This design was run with a modified .lib file in place of the original IHP SG13G2 PDK's. Gate delays, capacitances and power were changed (see the excerpt below), so these are not the results of the original IHP SG13G2. The PDK's .lef, .gds and wire RC files are unchanged.

## config.mk

```make
export PLATFORM = ihp-sg13g2
export DESIGN_NAME = sprite_frame_scheduler
export DESIGN_NICKNAME = d
export VERILOG_FILES = /design/src/rtl/sprite_frame_scheduler.sv
export SDC_FILE = /design/constraint.sdc
export NUM_CORES = 1
export LEC_CHECK = 0
export BUFFER_PORTS_ARGS = -buffer_cell sg13g2_buf_2
export CAP_MARGIN = 20
export CORE_ASPECT_RATIO = 2
export CORE_MARGIN = 30
export CORE_UTILIZATION = 51
export CTS_BUF_LIST = sg13g2_buf_4 sg13g2_buf_8
export CTS_CLUSTER_DIAMETER = 150
export DETAILED_ROUTE_END_ITERATION = 10
export GPL_ROUTABILITY_DRIVEN = 0
export HOLD_SLACK_MARGIN = 0.06
export LIB_FILES = /design/modified/sg13g2_stdcell_typ_1p20V_25C.lib
export PLACE_DENSITY_LB_ADDON = 0.2
export SYNTH_ARGS = -nofsm -noshare
export SYNTH_HDL_FRONTEND = slang
export SYNTH_SLANG_ARGS = --single-unit
```

## constraint.sdc

```tcl
create_clock -name clk -period 1.9 [get_ports clk]
set_input_delay 0.095 -clock clk [delete_from_list [all_inputs] [get_ports clk]]
set_output_delay 0.095 -clock clk [all_outputs]
set_load 0.05 [all_outputs]
```

## src/rtl/sprite_frame_scheduler.sv

```systemverilog
// sprite_frame_scheduler
// Latches player position/state updates from game logic over a 4-phase
// req/ack handshake and commits them on the rising edge of vblank, so the
// renderer never sees a half-updated frame. Also sequences per-player
// animation frames and counts frames.
//
// Optional feature macro: DROPPED_FRAME_CNT_EN
//   defined   -> dropped_frames counts frames on which no commit could happen
//                (saturating at 255, cleared only by reset)
//   undefined -> dropped_frames is tied to zero

module sprite_frame_scheduler #(
  parameter int ANIM_DIV    = 8,
  parameter int ANIM_FRAMES = 4,
  parameter int X_MAX       = 640,
  parameter int Y_MAX       = 480
) (
  input  logic        clk,
  input  logic        rst,
  input  logic        vblank,
  input  logic        upd_req,
  output logic        upd_ack,
  input  logic [9:0]  in_p1_x,
  input  logic [9:0]  in_p1_y,
  input  logic [9:0]  in_p2_x,
  input  logic [9:0]  in_p2_y,
  input  logic [3:0]  in_p1_state,
  input  logic [3:0]  in_p2_state,
  output logic [9:0]  p1_x,
  output logic [9:0]  p1_y,
  output logic [9:0]  p2_x,
  output logic [9:0]  p2_y,
  output logic [3:0]  p1_state,
  output logic [3:0]  p2_state,
  output logic [1:0]  p1_anim,
  output logic [1:0]  p2_anim,
  output logic        frame_tick,
  output logic [15:0] frame_count,
  output logic [7:0]  dropped_frames
);

  localparam int               DIV_W     = (ANIM_DIV > 1) ? $clog2(ANIM_DIV) : 1;
  localparam logic [DIV_W-1:0] DIV_LAST  = DIV_W'(ANIM_DIV - 1);
  localparam logic [1:0]       ANIM_LAST = 2'(ANIM_FRAMES - 1);
  localparam logic [9:0]       X_LIM     = 10'(X_MAX - 1);
  localparam logic [9:0]       Y_LIM     = 10'(Y_MAX - 1);

  typedef enum logic [1:0] {
    IDLE    = 2'd0,
    PENDING = 2'd1,
    ACK     = 2'd2
  } fsm_t;

  fsm_t             fsm_state;
  logic             vblank_q;
  logic             frame_edge;
  logic             commit;
  logic             anim_step;
  logic             p1_changed;
  logic             p2_changed;
  logic [DIV_W-1:0] div_cnt;

  // A request that is already pending when vblank rises gets committed;
  // one that only arrives on the edge cycle has to wait for the next frame.
  assign frame_edge = vblank & ~vblank_q;
  assign commit     = (fsm_state == PENDING) & upd_req & frame_edge;
  assign anim_step  = frame_edge & (div_cnt == DIV_LAST);
  assign p1_changed = commit & (in_p1_state != p1_state);
  assign p2_changed = commit & (in_p2_state != p2_state);

  function automatic logic [9:0] clamp(input logic [9:0] v, input logic [9:0] lim);
    return (v > lim) ? lim : v;
  endfunction

  // State 0 loops through the frames, state 1 (jump) plays once and holds the
  // last frame, any other state shows frame 0. A state change restarts at 0.
  function automatic logic [1:0] next_anim(input logic [1:0] cur, input logic [3:0] st,
                                           input logic changed, input logic step);
    logic [1:0] nxt;
    nxt = cur;
    if (changed) begin
      nxt = 2'd0;
    end else if (step) begin
      case (st)
        4'd0:    nxt = (cur == ANIM_LAST) ? 2'd0 : cur + 2'd1;
        4'd1:    nxt = (cur == ANIM_LAST) ? cur  : cur + 2'd1;
        default: nxt = 2'd0;
      endcase
    end
    return nxt;
  endfunction

  // Frame edge detection, frame tick pulse, frame counter and animation divider.
  always_ff @(posedge clk or negedge rst) begin
    if (!rst) begin
      vblank_q    <= 1'b0;
      frame_tick  <= 1'b0;
      frame_count <= 16'd0;
      div_cnt     <= '0;
    end else begin
      vblank_q   <= vblank;
      frame_tick <= frame_edge;
      if (frame_edge) begin
        frame_count <= frame_count + 16'd1;
        div_cnt     <= (div_cnt == DIV_LAST) ? '0 : div_cnt + DIV_W'(1);
      end
    end
  end

  // Handshake FSM; loads the clamped shadow registers on commit.
  always_ff @(posedge clk or negedge rst) begin
    if (!rst) begin
      fsm_state <= IDLE;
      upd_ack   <= 1'b0;
      p1_x      <= 10'd0;
      p1_y      <= 10'd0;
      p2_x      <= 10'd0;
      p2_y      <= 10'd0;
      p1_state  <= 4'd0;
      p2_state  <= 4'd0;
    end else begin
      case (fsm_state)
        IDLE: begin
          if (upd_req) fsm_state <= PENDING;
        end
        PENDING: begin
          if (!upd_req) begin
            fsm_state <= IDLE;
          end else if (frame_edge) begin
            p1_x      <= clamp(in_p1_x, X_LIM);
            p1_y      <= clamp(in_p1_y, Y_LIM);
            p2_x      <= clamp(in_p2_x, X_LIM);
            p2_y      <= clamp(in_p2_y, Y_LIM);
            p1_state  <= in_p1_state;
            p2_state  <= in_p2_state;
            upd_ack   <= 1'b1;
            fsm_state <= ACK;
          end
        end
        ACK: begin
          if (!upd_req) begin
            upd_ack   <= 1'b0;
            fsm_state <= IDLE;
          end
        end
        default: begin
          upd_ack   <= 1'b0;
          fsm_state <= IDLE;
        end
      endcase
    end
  end

  // Per-player animation frame sequencing.
  always_ff @(posedge clk or negedge rst) begin
    if (!rst) begin
      p1_anim <= 2'd0;
      p2_anim <= 2'd0;
    end else begin
      p1_anim <= next_anim(p1_anim, p1_state, p1_changed, anim_step);
      p2_anim <= next_anim(p2_anim, p2_state, p2_changed, anim_step);
    end
  end

`ifdef DROPPED_FRAME_CNT_EN
  // Count frames on which nothing could be committed, saturating at 255.
  always_ff @(posedge clk or negedge rst) begin
    if (!rst) begin
      dropped_frames <= 8'd0;
    end else if (frame_edge && (fsm_state == IDLE || fsm_state == ACK) &&
                 dropped_frames != 8'hFF) begin
      dropped_frames <= dropped_frames + 8'd1;
    end
  end
`else
  assign dropped_frames = 8'd0;
`endif

endmodule

```

## ihp-sg13g2_excerpts/config.mk

```make
# Some lines of ihp-sg13g2/config.mk
# The design's config.mk overrides what is set with ?=.
export DONT_USE_CELLS += \
sg13g2_lgcp_1 \
sg13g2_sighold \
sg13g2_slgcp_1 \
sg13g2_dfrbp_2
export IO_PLACER_V ?= Metal2
export IO_PLACER_H ?= Metal3
export CORE_MARGIN ?= 17.5
export PLACE_DENSITY ?= 0.65
export MIN_ROUTING_LAYER    ?= Metal2
export MAX_ROUTING_LAYER    ?= Metal5
```

## ihp-sg13g2_excerpts/tech.lef

```lef
# Some lines of ihp-sg13g2/lef/sg13g2_tech.lef
LAYER Metal2
  TYPE ROUTING ;
  DIRECTION VERTICAL ;
  PITCH 0.48 ;
  WIDTH 0.20 ;
END Metal2
LAYER Metal3
  TYPE ROUTING ;
  DIRECTION HORIZONTAL ;
  PITCH 0.42 ;
  WIDTH 0.20 ;
END Metal3
LAYER Metal4
  TYPE ROUTING ;
  DIRECTION VERTICAL ;
  PITCH 0.48 ;
  WIDTH 0.20 ;
END Metal4
LAYER Metal5
  TYPE ROUTING ;
  DIRECTION HORIZONTAL ;
  PITCH 0.42 ;
  WIDTH 0.20 ;
END Metal5
# Some lines of ihp-sg13g2/lef/sg13g2_stdcell.lef
SITE CoreSite
  CLASS CORE ;
  SIZE 0.48 BY 3.78 ;
END CoreSite
```

## ihp-sg13g2_excerpts/setRC.tcl

```tcl
# Some lines of ihp-sg13g2/setRC.tcl
# Resistance in kohm and capacitance in pF, per um of wire. Final timing uses extracted values instead.
set_layer_rc -layer Metal2 -resistance 2.53519E-03 -capacitance 1.69121E-04
set_layer_rc -layer Metal3 -resistance 1.54329E-03 -capacitance 1.82832E-04
set_layer_rc -layer Metal4 -resistance 6.31424E-04 -capacitance 1.66454E-04
set_layer_rc -layer Metal5 -resistance 6.84051E-04 -capacitance 8.57431E-05
set_wire_rc -signal -resistance 2.07259E-03 -capacitance 1.73072E-04
set_wire_rc -clock -resistance 2.48603E-03 -capacitance 1.44812E-04
```

## ihp-sg13g2_excerpts/modified/cells.lib

```liberty
/* modified .lib (not the original values) */
/* An excerpt, not the whole library; the values are the modified ones that the flow read. It holds,
   for a selection of cell families, the type with the most total area after synthesis of the first
   run. Some cells of the worst setup path after synthesis of the first run are included. Delay
   tables are given for some arcs of that path, cut to the rows and columns near its slews and
   loads. Where several tables fit an arc's edges, the slowest sets its delay; tables that set no
   delay on this path are left out. Further tables are examples, with their first few index points
   only. Everything else is left out. */
/* /design/modified/sg13g2_stdcell_typ_1p20V_25C.lib (modified) */
library (sg13g2_stdcell_typ_1p20V_25C) {
  delay_model : table_lookup;
  capacitive_load_unit (1,pf);
  leakage_power_unit : "1pW";
  time_unit : "1ns";
  voltage_unit : "1V";
  nom_voltage : 1.2;
  power_lut_template (POWER_7x7ds1) {
    variable_1 : input_transition_time;
    variable_2 : total_output_net_capacitance;
  }
  lu_table_template (TIMING_DELAY_7x7ds1) {
    variable_1 : input_net_transition;
    variable_2 : total_output_net_capacitance;
  }
  power_lut_template (passive_POWER_7x1ds1) {
    variable_1 : input_transition_time;
  }
  cell (sg13g2_a22oi_1) {
    area : 10.8486;
    cell_leakage_power : 319.389;
    pin (Y) {
      direction : "output";
      function : "!((A1*A2)+(B1*B2))";
      max_capacitance : 0.3;
      timing () {
        related_pin : "A1";
        timing_sense : negative_unate;
        timing_type : combinational;
        cell_rise (TIMING_DELAY_7x7ds1) {
          index_1 ("0.0186, 0.0966, 0.174");
          index_2 ("0.001, 0.0234");
          values ( \
            "0.0578606, 0.198539", \
            "0.08777, 0.234176", \
            "0.105556, 0.26384" \
          );
        }
      }
    }
    pin (A1) {
      direction : "input";
      capacitance : 0.00313465;
      rise_capacitance : 0.00311138;
      fall_capacitance : 0.00315792;
    }
    pin (A2) {
      direction : "input";
      capacitance : 0.00312665;
      rise_capacitance : 0.00317853;
      fall_capacitance : 0.00307477;
    }
    pin (B1) {
      direction : "input";
      capacitance : 0.00306825;
      rise_capacitance : 0.0032068;
      fall_capacitance : 0.00292971;
    }
    pin (B2) {
      direction : "input";
      capacitance : 0.00304554;
      rise_capacitance : 0.00310958;
      fall_capacitance : 0.00298152;
    }
  }
  cell (sg13g2_and4_1) {
    area : 14.5152;
    cell_leakage_power : 211.154;
    pin (X) {
      direction : "output";
      function : "(A*B*C*D)";
      max_capacitance : 0.3;
      timing () {
        related_pin : "A";
        timing_sense : positive_unate;
        timing_type : combinational;
        cell_rise (TIMING_DELAY_7x7ds1) {
          index_1 ("0.0186, 0.0966, 0.174");
          index_2 ("0.001, 0.0234");
          values ( \
            "0.177501, 0.306774", \
            "0.224422, 0.354764", \
            "0.262743, 0.394516" \
          );
        }
      }
    }
    pin (A) {
      direction : "input";
      capacitance : 0.00253565;
      rise_capacitance : 0.00252135;
      fall_capacitance : 0.00254996;
    }
    pin (B) {
      direction : "input";
      capacitance : 0.0026705;
      rise_capacitance : 0.00270738;
      fall_capacitance : 0.0026336;
    }
    pin (C) {
      direction : "input";
      capacitance : 0.00266557;
      rise_capacitance : 0.00271242;
      fall_capacitance : 0.00261873;
    }
    pin (D) {
      direction : "input";
      capacitance : 0.00267409;
      rise_capacitance : 0.00273104;
      fall_capacitance : 0.00261713;
    }
  }
  cell (sg13g2_buf_1) {
    area : 7.2576;
    cell_leakage_power : 193.055;
    pin (X) {
      direction : "output";
      function : "A";
      max_capacitance : 0.3;
      timing () {
        related_pin : "A";
        timing_sense : positive_unate;
        timing_type : combinational;
        cell_rise (TIMING_DELAY_7x7ds1) {
          index_1 ("0.0186, 0.0966, 0.174");
          index_2 ("0.001, 0.0234");
          values ( \
            "0.054174, 0.125693", \
            "0.090442, 0.162659", \
            "0.113129, 0.186149" \
          );
        }
      }
    }
    pin (A) {
      direction : "input";
      capacitance : 0.00169754;
      rise_capacitance : 0.00171955;
      fall_capacitance : 0.00167554;
    }
  }
  cell (sg13g2_dfrbpq_1) {
    area : 48.9888;
    cell_leakage_power : 888.298;
    pin (Q) {
      direction : "output";
      function : "IQ";
      max_capacitance : 0.3;
      timing () {
        related_pin : "CLK";
        timing_sense : non_unate;
        timing_type : rising_edge;
        cell_rise (TIMING_DELAY_7x7ds1) {
          index_1 ("0.0186, 0.0966");
          index_2 ("0.039, 0.0648");
          values ( \
            "0.415849, 0.528685", \
            "0.47592, 0.588194" \
          );
        }
      }
    }
    pin (CLK) {
      direction : "input";
      capacitance : 0.00299125;
      rise_capacitance : 0.0032069;
      fall_capacitance : 0.00273967;
      internal_power () {
        rise_power (passive_POWER_7x1ds1) {
          index_1 ("0.0186, 0.0966");
          values ( \
            "0.0104945, 0.0101275" \
          );
        }
      }
    }
    pin (D) {
      direction : "input";
      capacitance : 0.00153319;
      rise_capacitance : 0.00152229;
      fall_capacitance : 0.0015441;
    }
    pin (RESET_B) {
      direction : "input";
      capacitance : 0.00549359;
      rise_capacitance : 0.00550432;
      fall_capacitance : 0.00548465;
    }
    ff (IQ,IQN) {
      clear : "RESET_B'";
      clocked_on : "CLK";
      next_state : "D";
    }
  }
  cell (sg13g2_inv_1) {
    area : 5.4432;
    cell_leakage_power : 125.376;
    pin (Y) {
      direction : "output";
      function : "!(A)";
      max_capacitance : 0.3;
      timing () {
        related_pin : "A";
        timing_sense : negative_unate;
        timing_type : combinational;
        cell_rise (TIMING_DELAY_7x7ds1) {
          index_1 ("0.0186, 0.0966");
          index_2 ("0.001, 0.0234, 0.039");
          values ( \
            "0.0304358, 0.125647, 0.189643", \
            "0.0589534, 0.188521, 0.255066" \
          );
        }
      }
    }
    pin (A) {
      direction : "input";
      capacitance : 0.0029248;
      rise_capacitance : 0.00297758;
      fall_capacitance : 0.00287202;
    }
  }
  cell (sg13g2_mux2_1) {
    area : 18.144;
    cell_leakage_power : 571.506;
    pin (X) {
      direction : "output";
      function : "(!S*A0)+(S*A1)";
      max_capacitance : 0.3;
      timing () {
        related_pin : "A0";
        timing_sense : positive_unate;
        timing_type : combinational;
        cell_rise (TIMING_DELAY_7x7ds1) {
          index_1 ("0.0186, 0.0966, 0.174");
          index_2 ("0.001, 0.0234");
          values ( \
            "0.117421, 0.222382", \
            "0.170204, 0.27566", \
            "0.206123, 0.312905" \
          );
        }
      }
    }
    pin (A0) {
      direction : "input";
      capacitance : 0.00266933;
      rise_capacitance : 0.00271009;
      fall_capacitance : 0.00262856;
    }
    pin (A1) {
      direction : "input";
      capacitance : 0.00276923;
      rise_capacitance : 0.00280982;
      fall_capacitance : 0.00272863;
    }
    pin (S) {
      direction : "input";
      capacitance : 0.0048483;
      rise_capacitance : 0.00489273;
      fall_capacitance : 0.00480387;
    }
  }
  cell (sg13g2_nand2_1) {
    area : 7.2576;
    cell_leakage_power : 116.994;
    pin (Y) {
      direction : "output";
      function : "!(A*B)";
      max_capacitance : 0.3;
      internal_power () {
        related_pin : "B";
        rise_power (POWER_7x7ds1) {
          index_1 ("0.0186, 0.0966");
          index_2 ("0.001, 0.0234, 0.039");
          values ( \
            "0.00115089, 0.00123794, 0.00122338", \
            "0.00106088, 0.00115762, 0.00116069" \
          );
        }
      }
    }
    pin (A) {
      direction : "input";
      capacitance : 0.00265506;
      rise_capacitance : 0.00269343;
      fall_capacitance : 0.00261668;
    }
    pin (B) {
      direction : "input";
      capacitance : 0.00273987;
      rise_capacitance : 0.00284835;
      fall_capacitance : 0.00263138;
    }
  }
  cell (sg13g2_nand3b_1) {
    area : 12.7008;
    pin (Y) {
      direction : "output";
      function : "!(!A_N*B*C)";
      max_capacitance : 0.3;
      timing () {
        related_pin : "C";
        timing_sense : negative_unate;
        timing_type : combinational;
        cell_fall (TIMING_DELAY_7x7ds1) {
          index_1 ("0.174, 0.3294, 0.6408, 1.263");
          index_2 ("0.001, 0.0234, 0.039");
          values ( \
            "0.177358, 0.440269, 0.605456", \
            "0.217938, 0.518302, 0.692868", \
            "0.271524, 0.648068, 0.843778", \
            "0.337765, 0.84971, 1.08549" \
          );
        }
      }
    }
    pin (A_N) {
      direction : "input";
      capacitance : 0.00204476;
      rise_capacitance : 0.00207232;
      fall_capacitance : 0.00201718;
    }
    pin (B) {
      direction : "input";
      capacitance : 0.00273524;
      rise_capacitance : 0.00283249;
      fall_capacitance : 0.00263799;
    }
    pin (C) {
      direction : "input";
      capacitance : 0.00275065;
      rise_capacitance : 0.00286226;
      fall_capacitance : 0.00263905;
    }
  }
  cell (sg13g2_nand4_1) {
    area : 10.8864;
    pin (Y) {
      direction : "output";
      function : "!(A*B*C*D)";
      max_capacitance : 0.3;
      timing () {
        related_pin : "D";
        timing_sense : negative_unate;
        timing_type : combinational;
        cell_fall (TIMING_DELAY_7x7ds1) {
          index_1 ("0.0966, 0.174, 0.3294, 0.6408");
          index_2 ("0.001, 0.0234");
          values ( \
            "0.189302, 0.504574", \
            "0.22011, 0.545379", \
            "0.265333, 0.615986", \
            "0.326483, 0.734936" \
          );
        }
      }
    }
    pin (A) {
      direction : "input";
      capacitance : 0.00264135;
      rise_capacitance : 0.00267027;
      fall_capacitance : 0.00261241;
    }
    pin (B) {
      direction : "input";
      capacitance : 0.00276951;
      rise_capacitance : 0.00285842;
      fall_capacitance : 0.00268059;
    }
    pin (C) {
      direction : "input";
      capacitance : 0.00278674;
      rise_capacitance : 0.00288735;
      fall_capacitance : 0.00268614;
    }
    pin (D) {
      direction : "input";
      capacitance : 0.00275939;
      rise_capacitance : 0.00287157;
      fall_capacitance : 0.00264723;
    }
  }
  cell (sg13g2_nor2b_1) {
    area : 9.072;
    cell_leakage_power : 336.066;
    pin (Y) {
      direction : "output";
      function : "!(A+!B_N)";
      max_capacitance : 0.3;
    }
    pin (A) {
      direction : "input";
      capacitance : 0.00248496;
      rise_capacitance : 0.00254777;
      fall_capacitance : 0.00242214;
    }
    pin (B_N) {
      direction : "input";
      capacitance : 0.00192604;
      rise_capacitance : 0.00195171;
      fall_capacitance : 0.00190038;
    }
  }
  cell (sg13g2_nor4_2) {
    area : 21.7728;
    pin (Y) {
      direction : "output";
      function : "!(A+B+C+D)";
      max_capacitance : 0.6;
      timing () {
        related_pin : "C";
        timing_sense : negative_unate;
        timing_type : combinational;
        cell_rise (TIMING_DELAY_7x7ds1) {
          index_1 ("0.174, 0.3294");
          index_2 ("0.001, 0.0468");
          values ( \
            "0.169093, 0.537823", \
            "0.19854, 0.601309" \
          );
        }
      }
    }
    pin (A) {
      direction : "input";
      capacitance : 0.00489505;
      rise_capacitance : 0.0048385;
      fall_capacitance : 0.00495159;
    }
    pin (B) {
      direction : "input";
      capacitance : 0.00485959;
      rise_capacitance : 0.00484484;
      fall_capacitance : 0.00487432;
    }
    pin (C) {
      direction : "input";
      capacitance : 0.00482125;
      rise_capacitance : 0.00484513;
      fall_capacitance : 0.00479737;
    }
    pin (D) {
      direction : "input";
      capacitance : 0.00470387;
      rise_capacitance : 0.00486088;
      fall_capacitance : 0.00454687;
    }
  }
  cell (sg13g2_o21ai_1) {
    area : 9.072;
    cell_leakage_power : 159.566;
    pin (Y) {
      direction : "output";
      function : "!((A1+A2)*B1)";
      max_capacitance : 0.3;
      timing () {
        related_pin : "A1";
        timing_sense : negative_unate;
        timing_type : combinational;
        cell_rise (TIMING_DELAY_7x7ds1) {
          index_1 ("0.0186, 0.0966, 0.174");
          index_2 ("0.001, 0.0234, 0.039");
          values ( \
            "0.0688467, 0.230336, 0.340914", \
            "0.0982087, 0.263713, 0.374582", \
            "0.117301, 0.292278, 0.403553" \
          );
        }
      }
      internal_power () {
        related_pin : "B1";
        rise_power (POWER_7x7ds1) {
          index_1 ("0.0186, 0.0966, 0.174");
          index_2 ("0.001, 0.0234, 0.039");
          values ( \
            "0.00167436, 0.0021821, 0.00217457", \
            "0.00152273, 0.00194875, 0.00198728", \
            "0.00166932, 0.00180573, 0.00194054" \
          );
        }
      }
    }
    pin (A1) {
      direction : "input";
      capacitance : 0.00320297;
      rise_capacitance : 0.00329097;
      fall_capacitance : 0.00311497;
    }
    pin (A2) {
      direction : "input";
      capacitance : 0.00317357;
      rise_capacitance : 0.00335116;
      fall_capacitance : 0.00299598;
    }
    pin (B1) {
      direction : "input";
      capacitance : 0.00304915;
      rise_capacitance : 0.00313464;
      fall_capacitance : 0.00296366;
    }
  }
  cell (sg13g2_or4_1) {
    area : 14.5152;
    cell_leakage_power : 335.094;
    pin (X) {
      direction : "output";
      function : "(A+B+C+D)";
      max_capacitance : 0.3;
      timing () {
        related_pin : "A";
        timing_sense : positive_unate;
        timing_type : combinational;
        cell_rise (TIMING_DELAY_7x7ds1) {
          index_1 ("0.0186, 0.0966, 0.174");
          index_2 ("0.001, 0.0234");
          values ( \
            "0.0938945, 0.190695", \
            "0.153776, 0.250364", \
            "0.195155, 0.29346" \
          );
        }
      }
    }
    pin (A) {
      direction : "input";
      capacitance : 0.00235494;
      rise_capacitance : 0.00236693;
      fall_capacitance : 0.00234296;
    }
    pin (B) {
      direction : "input";
      capacitance : 0.00227241;
      rise_capacitance : 0.00230435;
      fall_capacitance : 0.00224047;
    }
    pin (C) {
      direction : "input";
      capacitance : 0.00224259;
      rise_capacitance : 0.00228899;
      fall_capacitance : 0.00219621;
    }
    pin (D) {
      direction : "input";
      capacitance : 0.00216788;
      rise_capacitance : 0.00226278;
      fall_capacitance : 0.00207299;
    }
  }
  cell (sg13g2_tielo) {
    area : 7.2576;
    cell_leakage_power : 148.669;
    pin (L_LO) {
      direction : "output";
      function : "0";
    }
  }
  cell (sg13g2_xnor2_1) {
    area : 14.5152;
    cell_leakage_power : 358.371;
    pin (Y) {
      direction : "output";
      function : "!(A^B)";
      max_capacitance : 0.3;
      timing () {
        related_pin : "B";
        timing_sense : positive_unate;
        timing_type : combinational;
        when : "A";
        cell_fall (TIMING_DELAY_7x7ds1) {
          index_1 ("0.174, 0.3294");
          index_2 ("0.001, 0.0234");
          values ( \
            "0.160925, 0.283243", \
            "0.199376, 0.325098" \
          );
        }
      }
    }
    pin (A) {
      direction : "input";
      capacitance : 0.00444121;
      rise_capacitance : 0.00446743;
      fall_capacitance : 0.00441499;
    }
    pin (B) {
      direction : "input";
      capacitance : 0.00401976;
      rise_capacitance : 0.00403659;
      fall_capacitance : 0.00400294;
    }
  }
}
```

Results with the modified .lib:
### Use of the excerpt's cells after synthesis of the first run

Instances and area
* dfrbpq_1: number 74, area of all instances 3625.2 um2
* o21ai_1: number 33, area of all instances 299.4 um2
* nand2_1: number 30, area of all instances 217.7 um2
* xnor2_1: number 14, area of all instances 203.2 um2
* mux2_1: number 10, area of all instances 181.4 um2
* inv_1: number 30, area of all instances 163.3 um2
* nor2b_1: number 18, area of all instances 163.3 um2
* buf_1: number 18, area of all instances 130.6 um2
* a22oi_1: number 12, area of all instances 130.2 um2
* and4_1: number 5, area of all instances 72.6 um2
* nor4_2: number 3, area of all instances 65.3 um2
* nand3b_1: number 5, area of all instances 63.5 um2
* nand4_1: number 4, area of all instances 43.5 um2
* or4_1: number 1, area of all instances 14.5 um2
* tielo: number 1, area of all instances 7.3 um2
* other types (11): number 51, area of all instances 526.2 um2
* all cells: number 309, area of all instances 5907.2 um2

### Worst setup path after synthesis of the first run, arc by arc

Ideal clock, no wire load.

* path type: reg2reg
* clock arrival at the launching flip-flop: 0.0000 ns

Arc by arc
* dfrbpq_1: arc CLK -> Q, edge in and out rise -> rise, input transition 0.0000 ns, fanout 3, load 0.0575 pF, arc delay 0.4823 ns, arrival at the output 0.4823 ns
* nand3b_1: arc C -> Y, edge in and out rise -> fall, input transition 0.3762 ns, fanout 5, load 0.0154 pF, arc delay 0.4271 ns, arrival at the output 0.9094 ns
* nor4_2: arc C -> Y, edge in and out fall -> rise, input transition 0.3163 ns, fanout 6, load 0.0168 pF, arc delay 0.3344 ns, arrival at the output 1.2438 ns
* nand4_1: arc D -> Y, edge in and out rise -> fall, input transition 0.3032 ns, fanout 1, load 0.0040 pF, arc delay 0.3041 ns, arrival at the output 1.5479 ns
* xnor2_1: arc B -> Y, edge in and out fall -> fall, input transition 0.2465 ns, fanout 1, load 0.0015 pF, arc delay 0.1819 ns, arrival at the output 1.7298 ns

* data arrival time: 1.7298 ns
* data required time: 1.6766 ns
* path slack: -0.0533 ns

Results with the modified .lib:
==> results of run 1 <==
worst max-delay path, cell delays in order (launching register included):
cell	delay, ns
dfrbpq_2	0.33
nand4_1	0.33
nor4_2	0.35
nand4_1	0.32
xnor2_1	0.17
synth_stat cells (6+ instances only):
cell type  instances
dfrbpq_1          74
xor2_1            13
buf_1             18
a21oi_1            8
o21ai_1           33
mux2_1            10
a22oi_1           12
nor2_1             7
inv_1             30
nand2_1           30
xnor2_1           14
nor2b_1           18
nand3_1            6
power by group through the flow:
stage	logic, µW	registers (µW)	clock network, µW
global placement	1090	2580	0
global route	1180	2610	1190
floorplan	224	3080	0
detailed placement	1110	2600	0
finish	1090	2580	1110
CTS	1110	2580	1130
logic make-up after synthesis:
| family | Yosys count |
|---|---|
| flops | 74 |
| xor+xnor | 27 |
| buf+inv | 49 |
| other cells | 1 |
| mux | 10 |
| simple gates | 95 |
| compound gates | 53 |
routing by layer:
metal	GRT usage, %	wire, µm	up-vias
Metal1	-	-	1415
Metal2	17.3	7740	1181
Metal3	10.2	6080	35
Metal4	0	181	0
Metal5	0	0	-
final timing paths:
path / end / cells past startpoint / start / slack, ns
max: frame_count[14] / 4 / frame_count[2] / 0.19
min: p1_y[4] / 3 / in_p1_y[4] / 0.08
max reg2reg: frame_count[14] / 4 / frame_count[2] / 0.19
min reg2reg: frame_count[15] / 1 / frame_count[15] / 0.43
max in group asynchronous: frame_count[3] / 3 / rst / 1.04
min in group asynchronous: frame_count[15] / 1 / rst / 0.20
final cells by class:
| type | count | area, µm² | share of cell area [%] |
|---|---|---|---|
| tie | 10 | 72.6 | 0.934 |
| multi-input combinational | 185 | 1970 | 25.4 |
| clock buffer | 25 | 517 | 6.65 |
| clock inverter | 6 | 32.7 | 0.420 |
| sequential | 74 | 3630 | 46.7 |
| inverter | 30 | 163 | 2.10 |
| timing repair buffer | 156 | 1380 | 17.8 |
per-stage QoR:
step                      hold WS, ns  power [µW]  std cells  util, %
after detailed placement        0.243        3710        449     62.4
after CTS                      0.0611        4820        482     67.4
final                          0.0772        4780        486     67.8
after global routing           0.0615        4980        486     67.8
after global placement          0.245        3670        449     62.4
after floorplan                 0.146        3300        318        -
repair_timing:
item,in CTS,in global routing
hold endpoints to repair,2,1
hold buffers,2,1
setup buffers,0,3
endpoints found under the setup margin,0,3
state kept, by name, summed over array words and instances (netlist names), 3 cells and up:
signal	cells
frame_count	16
p1_x	10
p2_x	10
p1_y	9
p2_y	9
p1_state	4
p2_state	4
div_cnt	3
==> impl_metrics.json, run 1 <==
{
  "grt_pass1_wl_mm": 20.0,
  "cts_buffers": 17,
  "ir_worst_vdd_uv": 3940,
  "seq_area_frac_synth_pct": 61.4,
  "syn_area_um2": 5910,
  "endpoint_kind": "flip-flop",
  "worst_slew_pin_slew_ns": 0.429,
  "synthTopCellsByArea": "dfrbpq_1, o21ai_1, nand2_1, xnor2_1, xor2_1",
  "yosys_register_bits": 74,
  "grt_pass1_vias": 2677,
  "grt_start_max_net_pins": 17,
  "cts_tree": "built",
  "via_count": 2631,
  "p_sw_uw": 1380,
  "ios": 130,
  "yosysUniqueCellTypes": 26,
  "fin_setup_tns_ns": 0,
  "synth.top_cell.area_share_pct": 61.4,
  "ctsResizeCount": 0,
  "ys.flop_type": "dfrbpq_1",
  "violations": "max-fanout violations",
  "layout-drive-gt1-share_pct": 31.9,
  "most-common-layout-cells": "buf_2, dfrbpq_1, inv_1, o21ai_1, buf_1",
  "pre_cts_ws_ns": 0.179,
  "cts_sinks": 74,
  "synth_compound_area_share_pct": 8.50,
  "clockBufferDepth": 2,
  "nets": 526,
  "gr-total-overflow": 0,
  "dr.pass1.iters": 4,
  "place_area_um2": 7150,
  "viasPerCell": 5.41,
  "synth_area_leader_cell": "dfrbpq_1",
  "start_kind": "flip-flop",
  "combPwrFrac_pct": 22.8,
  "tap_cells": 0,
  "holdCritPathClass": "input port to flip-flop",
  "netlist_instances": 309,
  "drv_cap": 0,
  "final-hold-violation-count": 0,
  "ys_warn_count": 1,
  "leakage_uw": 0.642,
  "cp_data_arrival_time_ns": 1.74,
  "final_cell_area_um2": 7770,
  "routed_wl_mm": 14.0,
  "rsz0062_at_grt": "no",
  "cts_max_level": 4,
  "min_period_ns": 1.71,
  "grt_use_total_pct": 6.70,
  "slew_viol_final": 0,
  "die_area_um2": 28900,
  "finalCritPeriodShare_pct": 89.8,
  "final_common_cell": "buf_2",
  "crit_type": "flip-flop to flip-flop",
  "p_sw_share_pct": 29.0,
  "synth_comb_area_leader": "simple AND/OR/NAND/NOR gates",
  "start_util_pct": 51.5,
  "power.internal_uw": 3390,
  "antenna_left": 0,
  "syn_avg_cell_area_um2": 19.1,
  "yosys.area_share.simple_pct": 15.2,
  "clock_power_share_pct": 23.2,
  "port_buffers": 119,
  "synth-xor-area-share_pct": 6.63,
  "muxShareOfSynthArea_pct": 3.07,
  "dr.first_iter.drc_count": 121,
  "setup-violations-final": 0,
  "fp.dieH_um": 212,
  "status": "finished with violations",
  "max-slew-margin-rel_pct": 82.9,
  "dpl.hpwl_mm": 11.6,
  "clock-skew-final_ns": 0.00383,
  "coreArea_um2": 11500,
  "fillCellCount": 560,
  "root_buffer": "buf_8",
  "grt_antenna_before_repair": 0,
  "cp.required_ns": 1.93,
  "cts.clk_slew.worst_paths_ns": 0.03,
  "max_freq_mhz": 586,
  "syn2layout_area_growth_pct": 31.5,
  "drc": 0,
  "setup_slack_ns": 0.193,
  "clkLatencyLatePin_ns": 0.23,
  "row_count": 40,
  "power.density_nw_per_um2": 615,
  "drv_fanout": 1,
  "die_w_um": 136,
  "wl_per_cell_um": 28.8,
  "crit_fanout": 6,
  "seq_power_share_pct": 54.0,
  "n_antenna_cell": 0
}
(Power assumes the default switching activity.)
==> inputs of run 2 (changes only) <==
--- a/config.mk
+++ b/config.mk
@@ -9,7 +9,7 @@
 export CAP_MARGIN = 20
 export CORE_ASPECT_RATIO = 2
 export CORE_MARGIN = 30
-export CORE_UTILIZATION = 51
+export CORE_UTILIZATION = 46
 export CTS_BUF_LIST = sg13g2_buf_4 sg13g2_buf_8
 export CTS_CLUSTER_DIAMETER = 150
 export DETAILED_ROUTE_END_ITERATION = 10
==> constraint.sdc (replaced) <==
create_clock -name clk -period 1.4 [get_ports clk]
set_input_delay 0.07 -clock clk [delete_from_list [all_inputs] [get_ports clk]]
set_output_delay 0.07 -clock clk [all_outputs]
set_load 0.05 [all_outputs]
Results with the modified .lib:
==> run 2 against run 1 <==
The flow finishes with violations (max-fanout violations, negative setup slack). Largest cell class unchanged. Register-to-register slack worse by 0.30 ns. Non-clock buffer count is 57 higher. Critical path depth is 3 higher. Die area is 6.9% higher. Total power is 40% higher. Highest routed layer unchanged. Clock skew is 0.0013 ns higher.
==> impl_metrics.json, run 2 (synthesis results as in run 1) <==
{
  "status": "finished with violations",
  "violations": "max-fanout violations, negative setup slack",
  "grt_pass1_vias": 2973,
  "grt_pass1_wl_mm": 21.7,
  "reg2reg_from": "vblank_q",
  "layout-drive-gt1-share_pct": 41.4,
  "grt_use_total_pct": 6.61,
  "setup_slack_ns": -0.108,
  "row_count": 42,
  "ir_worst_vdd_uv": 6290,
  "power.density_nw_per_um2": 736,
  "post-route-util_pct": 71.6,
  "drv_fanout": 1,
  "critPathTopFamily": "simple AND/OR/NAND/NOR gates",
  "setup-violations-final": 30,
  "viasPerCell": 5.28,
  "cts_tree": "built",
  "max-slew-margin-rel_pct": 89.2,
  "coreArea_um2": 12700,
  "crit_path_cell_trace": "nand3b_1 -> buf_2 -> buf_2 -> nor4_2 -> buf_2 -> nand4_1 -> xnor2_1",
  "holdCritPathClass": "input port to flip-flop",
  "rsz0062_at_grt": "yes",
  "cts_sinks": 74,
  "crit_fanout": 5,
  "start_util_pct": 46.7,
  "dr.pass1.iters": 4,
  "syn2layout_area_growth_pct": 53.4,
  "clock-skew-final_ns": 0.00514,
  "slowest_delay_ns": 0.27,
  "pre_cts_ws_ns": -0.131,
  "critPathBufInv": 3,
  "cp.required_ns": 1.44,
  "gr-total-overflow": 0,
  "finalCritPeriodShare_pct": 108,
  "drv_cap": 0,
  "route.metal3.wl_mm": 6.53,
  "grt_start_max_net_pins": 17,
  "cts_max_level": 4,
  "final-hold-violation-count": 0,
  "fp.dieH_um": 220,
  "regToRegSetupSlack_ns": -0.11,
  "drc": 0,
  "cts_buffers": 17,
  "via_count": 2872,
  "die_w_um": 140,
  "antenna_left": 0,
  "leakage_uw": 0.677,
  "slowest_stage": "dfrbpq_1",
  "crit_type": "flip-flop to flip-flop",
  "root_buffer": "buf_8",
  "tap_cells": 0,
  "port_buffers": 119,
  "nets": 583,
  "cp_data_arrival_time_ns": 1.54,
  "dpl.hpwl_mm": 11.7,
  "die_area_um2": 30900,
  "dr.first_iter.drc_count": 126,
  "fillCellCount": 563,
  "slew_viol_final": 0,
  "drt-metal2-wl_mm": 8.73,
  "top_register": "frame_count",
  "most-common-layout-cells": "buf_2, dfrbpq_1, buf_1, inv_1, o21ai_1",
  "largest_reg_flops": 16,
  "worstSetupStartpoint": "vblank_q",
  "whs_ns": 0.0700,
  "routed_wl_mm": 15.4,
  "min-delay-start": "in_p2_y[2]",
  "ios": 130,
  "start_kind": "flip-flop",
  "clkLatencyLatePin_ns": 0.23,
  "wl_per_cell_um": 28.3,
  "reg_top3": "frame_count: 16 flops, p1_x: 10 flops, p2_x: 10 flops",
  "n_antenna_cell": 0,
  "clockBufferDepth": 2,
  "endpoint_kind": "flip-flop",
  "final_common_cell": "buf_2",
  "grt_antenna_before_repair": 0,
  "path_common_cell": "buf_2",
  "worst_slew_pin_slew_ns": 0.272,
  "min_period_ns": 1.51,
  "metal4_length_um": 127,
  "cts.clk_slew.worst_paths_ns": 0.03,
  "max_freq_mhz": 663
}
[run 2: cell types whose count changed in the layout (fill, tap and decap cells not counted), moves of 8 or more]
cell and delta:
nand2_1 -21, buf_8 +11, buf_2 +8, buf_1 +18
dlygate4sd3_1 +8, buf_16 +12, nand2_2 +21
[run 2: path summary, 6_finish.rpt]
| path | cells past startpoint | to |
|---|---|---|
| max in group asynchronous | 3 | p2_x[8] |
| worst min-delay path | 3 | p2_y[2] |
| worst max register to register | 7 | frame_count[14] |
| min in group asynchronous | 1 | p1_y[1] |
| worst max-delay path | 7 | frame_count[14] |
| worst min register to register | 1 | frame_count[15] |
[run 2: timing repair]
action,4_1_cts,5_1_grt
setup buffers,11,11
cloned,0,0
endpoints found under the hold margin,11,0
setup endpoints to repair,50,60
resized for setup,44,47
hold buffers,11,0
pin swaps,24,21
[run 2: area by class of cell]
type | count | area (µm²) | area share (%)
Clock inverter | 6 | 32.7 | 0.360
Clock buffer | 26 | 532 | 5.87
Inverter | 30 | 163 | 1.80
Multi-Input combinational cell | 185 | 2100 | 23.2
Tie cell | 10 | 72.6 | 0.801
Sequential cell | 74 | 3640 | 40.2
Timing Repair Buffer | 213 | 2520 | 27.8
[run 2: stage by stage]
stage	setup TNS, ns	instance area [µm²]	instances	total power [µW]
floorplan	-2.56	6040	318	4490
global placement	-0.381	7420	481	5040
detailed placement	-1.96	7420	481	5070
CTS	-0.589	8510	535	6640
global route	-6.78	9060	544	6930
finish	-0.917	9060	544	6670
[run 2: power by group]
group	total (µW)	switching [µW]	internal, µW
Clock	1520	570	954
Combinational	1660	1170	484
Sequential	3490	201	3290
Total	6670	1940	4720
[run 2: metal layers]
metal	track usage, %	part of all wire (%)
Metal4	0	0.83
Metal5	0	0
Metal3	10.2	42
Metal2	17.0	57
[run 2: worst reg2reg max path, stage delays in order, from the launching register on]
cell and delay, ns:
dfrbpq_1 0.27, nand3b_1 0.17, buf_2 0.12, buf_2 0.08, nor4_2 0.14, buf_2 0.15
nand4_1 0.22, xnor2_1 0.18
==> inputs of run 3 (changes only) <==
--- a/config.mk
+++ b/config.mk
@@ -9,14 +9,15 @@
 export CAP_MARGIN = 20
 export CORE_ASPECT_RATIO = 2
 export CORE_MARGIN = 30
-export CORE_UTILIZATION = 46
+export CORE_UTILIZATION = 45
 export CTS_BUF_LIST = sg13g2_buf_4 sg13g2_buf_8
 export CTS_CLUSTER_DIAMETER = 150
 export DETAILED_ROUTE_END_ITERATION = 10
 export GPL_ROUTABILITY_DRIVEN = 0
 export HOLD_SLACK_MARGIN = 0.06
 export LIB_FILES = /design/modified/sg13g2_stdcell_typ_1p20V_25C.lib
-export PLACE_DENSITY_LB_ADDON = 0.2
+export MAX_ROUTING_LAYER = Metal4
+export PLACE_DENSITY = 0.75
 export SYNTH_ARGS = -nofsm -noshare
 export SYNTH_HDL_FRONTEND = slang
 export SYNTH_SLANG_ARGS = --single-unit
Results with the modified .lib:
==> run 3 against run 2 <==
Via count shrank 0.52%. Wire length grew 0.92%. Clock skew shrank 0.00081 ns. Register-to-register slack is essentially flat. Highest routed layer unchanged. Largest power group unchanged. The run still ends with max-fanout violations, negative setup slack unresolved. Clock power is essentially flat. Critical endpoint is now frame_count[10]. Die area grew 1.4%. Global-route usage grew 2.6 points.
==> impl_metrics.json, run 3 (synthesis results as in run 1) <==
{
  "grt_pass1_vias": 3021,
  "slowest_stage": "dfrbpq_1",
  "critPathBufInv": 2,
  "finalCritPeriodShare_pct": 108,
  "dr.pass1.iters": 4,
  "nets": 581,
  "port_buffers": 119,
  "regToRegSetupSlack_ns": -0.11,
  "cts_buffers": 17,
  "clkLatencyLatePin_ns": 0.23,
  "post-route-util_pct": 70.0,
  "reg_top3": "frame_count: 16 flops, p1_x: 10 flops, p2_x: 10 flops",
  "viasPerCell": 5.27,
  "n_antenna_cell": 0,
  "grt_start_max_net_pins": 17,
  "grt_antenna_before_repair": 0,
  "crit_fanout": 4,
  "dp_cells": 477,
  "largest_reg_flops": 16,
  "critPathTopFamily": "simple AND/OR/NAND/NOR gates",
  "rr_worst_depth": 6,
  "timing.rr.end": "frame_count[10]",
  "clock-skew-final_ns": 0.00433,
  "fillCellCount": 581,
  "start_kind": "flip-flop",
  "coreArea_um2": 12800,
  "die_area_um2": 31300,
  "grt_use_total_pct": 9.21,
  "ios": 130,
  "reg2reg_from": "vblank_q",
  "top_register": "frame_count",
  "path_common_cell": "buf_2",
  "endpoint_kind": "flip-flop",
  "setup_slack_ns": -0.112,
  "root_buffer": "buf_8",
  "wl_per_cell_um": 28.7,
  "grt_pass1_wl_mm": 22.3,
  "cp_data_arrival_time_ns": 1.54,
  "clockBufferDepth": 2,
  "tap_cells": 0,
  "ir_worst_vdd_uv": 9260,
  "drc": 0,
  "via_count": 2857,
  "syn2layout_area_growth_pct": 51.6,
  "cp.required_ns": 1.42,
  "rsz0062_at_grt": "yes",
  "holdCritPathClass": "input port to flip-flop",
  "final-hold-violation-count": 0,
  "final_common_cell": "buf_2",
  "antenna_left": 0,
  "cts_max_level": 4,
  "setup-violations-final": 40,
  "pre_cts_ws_ns": -0.151,
  "multi_input_area_um2": 2110,
  "fin_setup_tns_ns": -2.04,
  "cts_sinks": 74,
  "row_count": 42,
  "crit_type": "flip-flop to flip-flop",
  "crit_path_cell_trace": "nand3b_1 -> buf_2 -> nor4_2 -> buf_2 -> nand4_1 -> xnor2_1",
  "min_period_ns": 1.51,
  "layout-drive-gt1-share_pct": 42.1,
  "dr.first_iter.drc_count": 160,
  "drv_cap": 0,
  "min_to": "p2_x[2]",
  "routed_wl_mm": 15.5,
  "violations": "max-fanout violations, negative setup slack",
  "start_util_pct": 46.1,
  "cts.clk_slew.worst_paths_ns": 0.03,
  "fp.dieH_um": 222,
  "cts_tree": "built",
  "power.density_nw_per_um2": 745,
  "dpl.hpwl_mm": 12.2,
  "power_uw": 6670,
  "min-delay-start": "in_p2_x[2]",
  "worst_slew_pin_slew_ns": 0.272,
  "most-common-layout-cells": "buf_2, dfrbpq_1, buf_1, inv_1, o21ai_1",
  "status": "finished with violations",
  "leakage_uw": 0.715,
  "regArea_um2": 3640,
  "max-slew-margin-rel_pct": 89.2,
  "die_w_um": 141,
  "drv_fanout": 1,
  "stdcell_count": 542,
  "whs_path_depth": 3,
  "max_freq_mhz": 662,
  "slew_viol_final": 0,
  "slowest_delay_ns": 0.27,
  "gr-total-overflow": 0
}
==> run 3: repair_timing <==
item                                    CTS  global route
cloned                                    0             0
hold endpoints to repair                 10             0
setup buffers                            10            18
endpoints found under the setup margin   56            64
pin swaps                                20            23
hold buffers                             10             0
gates resized for setup                  41            57
==> run 3: where the power goes <==
| group | switching, µW | total [µW] | internal, µW |
|---|---|---|---|
| Combinational | 1170 | 1650 | 479 |
| Sequential | 205 | 3490 | 3290 |
| Clock | 582 | 1540 | 954 |
==> run 3: through the flow <==
stage	hold slack (ns)	instance area [µm²]
6_report	0.0849	8960
5_1_grt	0.0649	8960
4_1_cts	0.0679	8380
3_5_place_dp	0.226	7380
3_3_place_gp	0.221	7380
2_1_floorplan	0.121	6040
==> run 3: area by class of cell <==
cell class / instances / share of cell area [%]
Clock inverter: 6 / 0.365
Sequential cell: 74 / 40.7
Multi-Input combinational cell: 185 / 23.6
Timing Repair Buffer: 211 / 26.8
Inverter: 30 / 1.82
Clock buffer: 26 / 5.94
Tie cell: 10 / 0.810
==> run 3: layer usage <==
layer	GRT usage, %	routed length, µm	part of all wire [%]	vias up
Metal1	-	-	-	1531
Metal2	17.6	8820	57	1284
Metal3	9.85	6440	41	42
Metal4	0	264	1.7	0
Metal5	-	0	0	-
==> run 3: worst max-delay path by stage <==
stage              startpoint         endpoint  slack, ns  depth (start not counted)
3_3_place_gp         vblank_q          p2_y[7]      -0.06                          8
2_1_floorplan  frame_count[0]  frame_count[14]      -0.37                          4
3_5_place_dp         vblank_q          p2_y[8]      -0.15                          8
6_report             vblank_q  frame_count[10]      -0.11                          6
4_1_cts              vblank_q  frame_count[10]      -0.13                          6
5_1_grt              vblank_q  frame_count[10]      -0.21                          6
==> run 3: worst register-to-register path, stage delays in order (launching register included) <==
cell,delay [ns]
dfrbpq_1,0.27
nand3b_1,0.20
buf_2,0.13
nor4_2,0.16
buf_2,0.15
nand4_1,0.22
xnor2_1,0.19
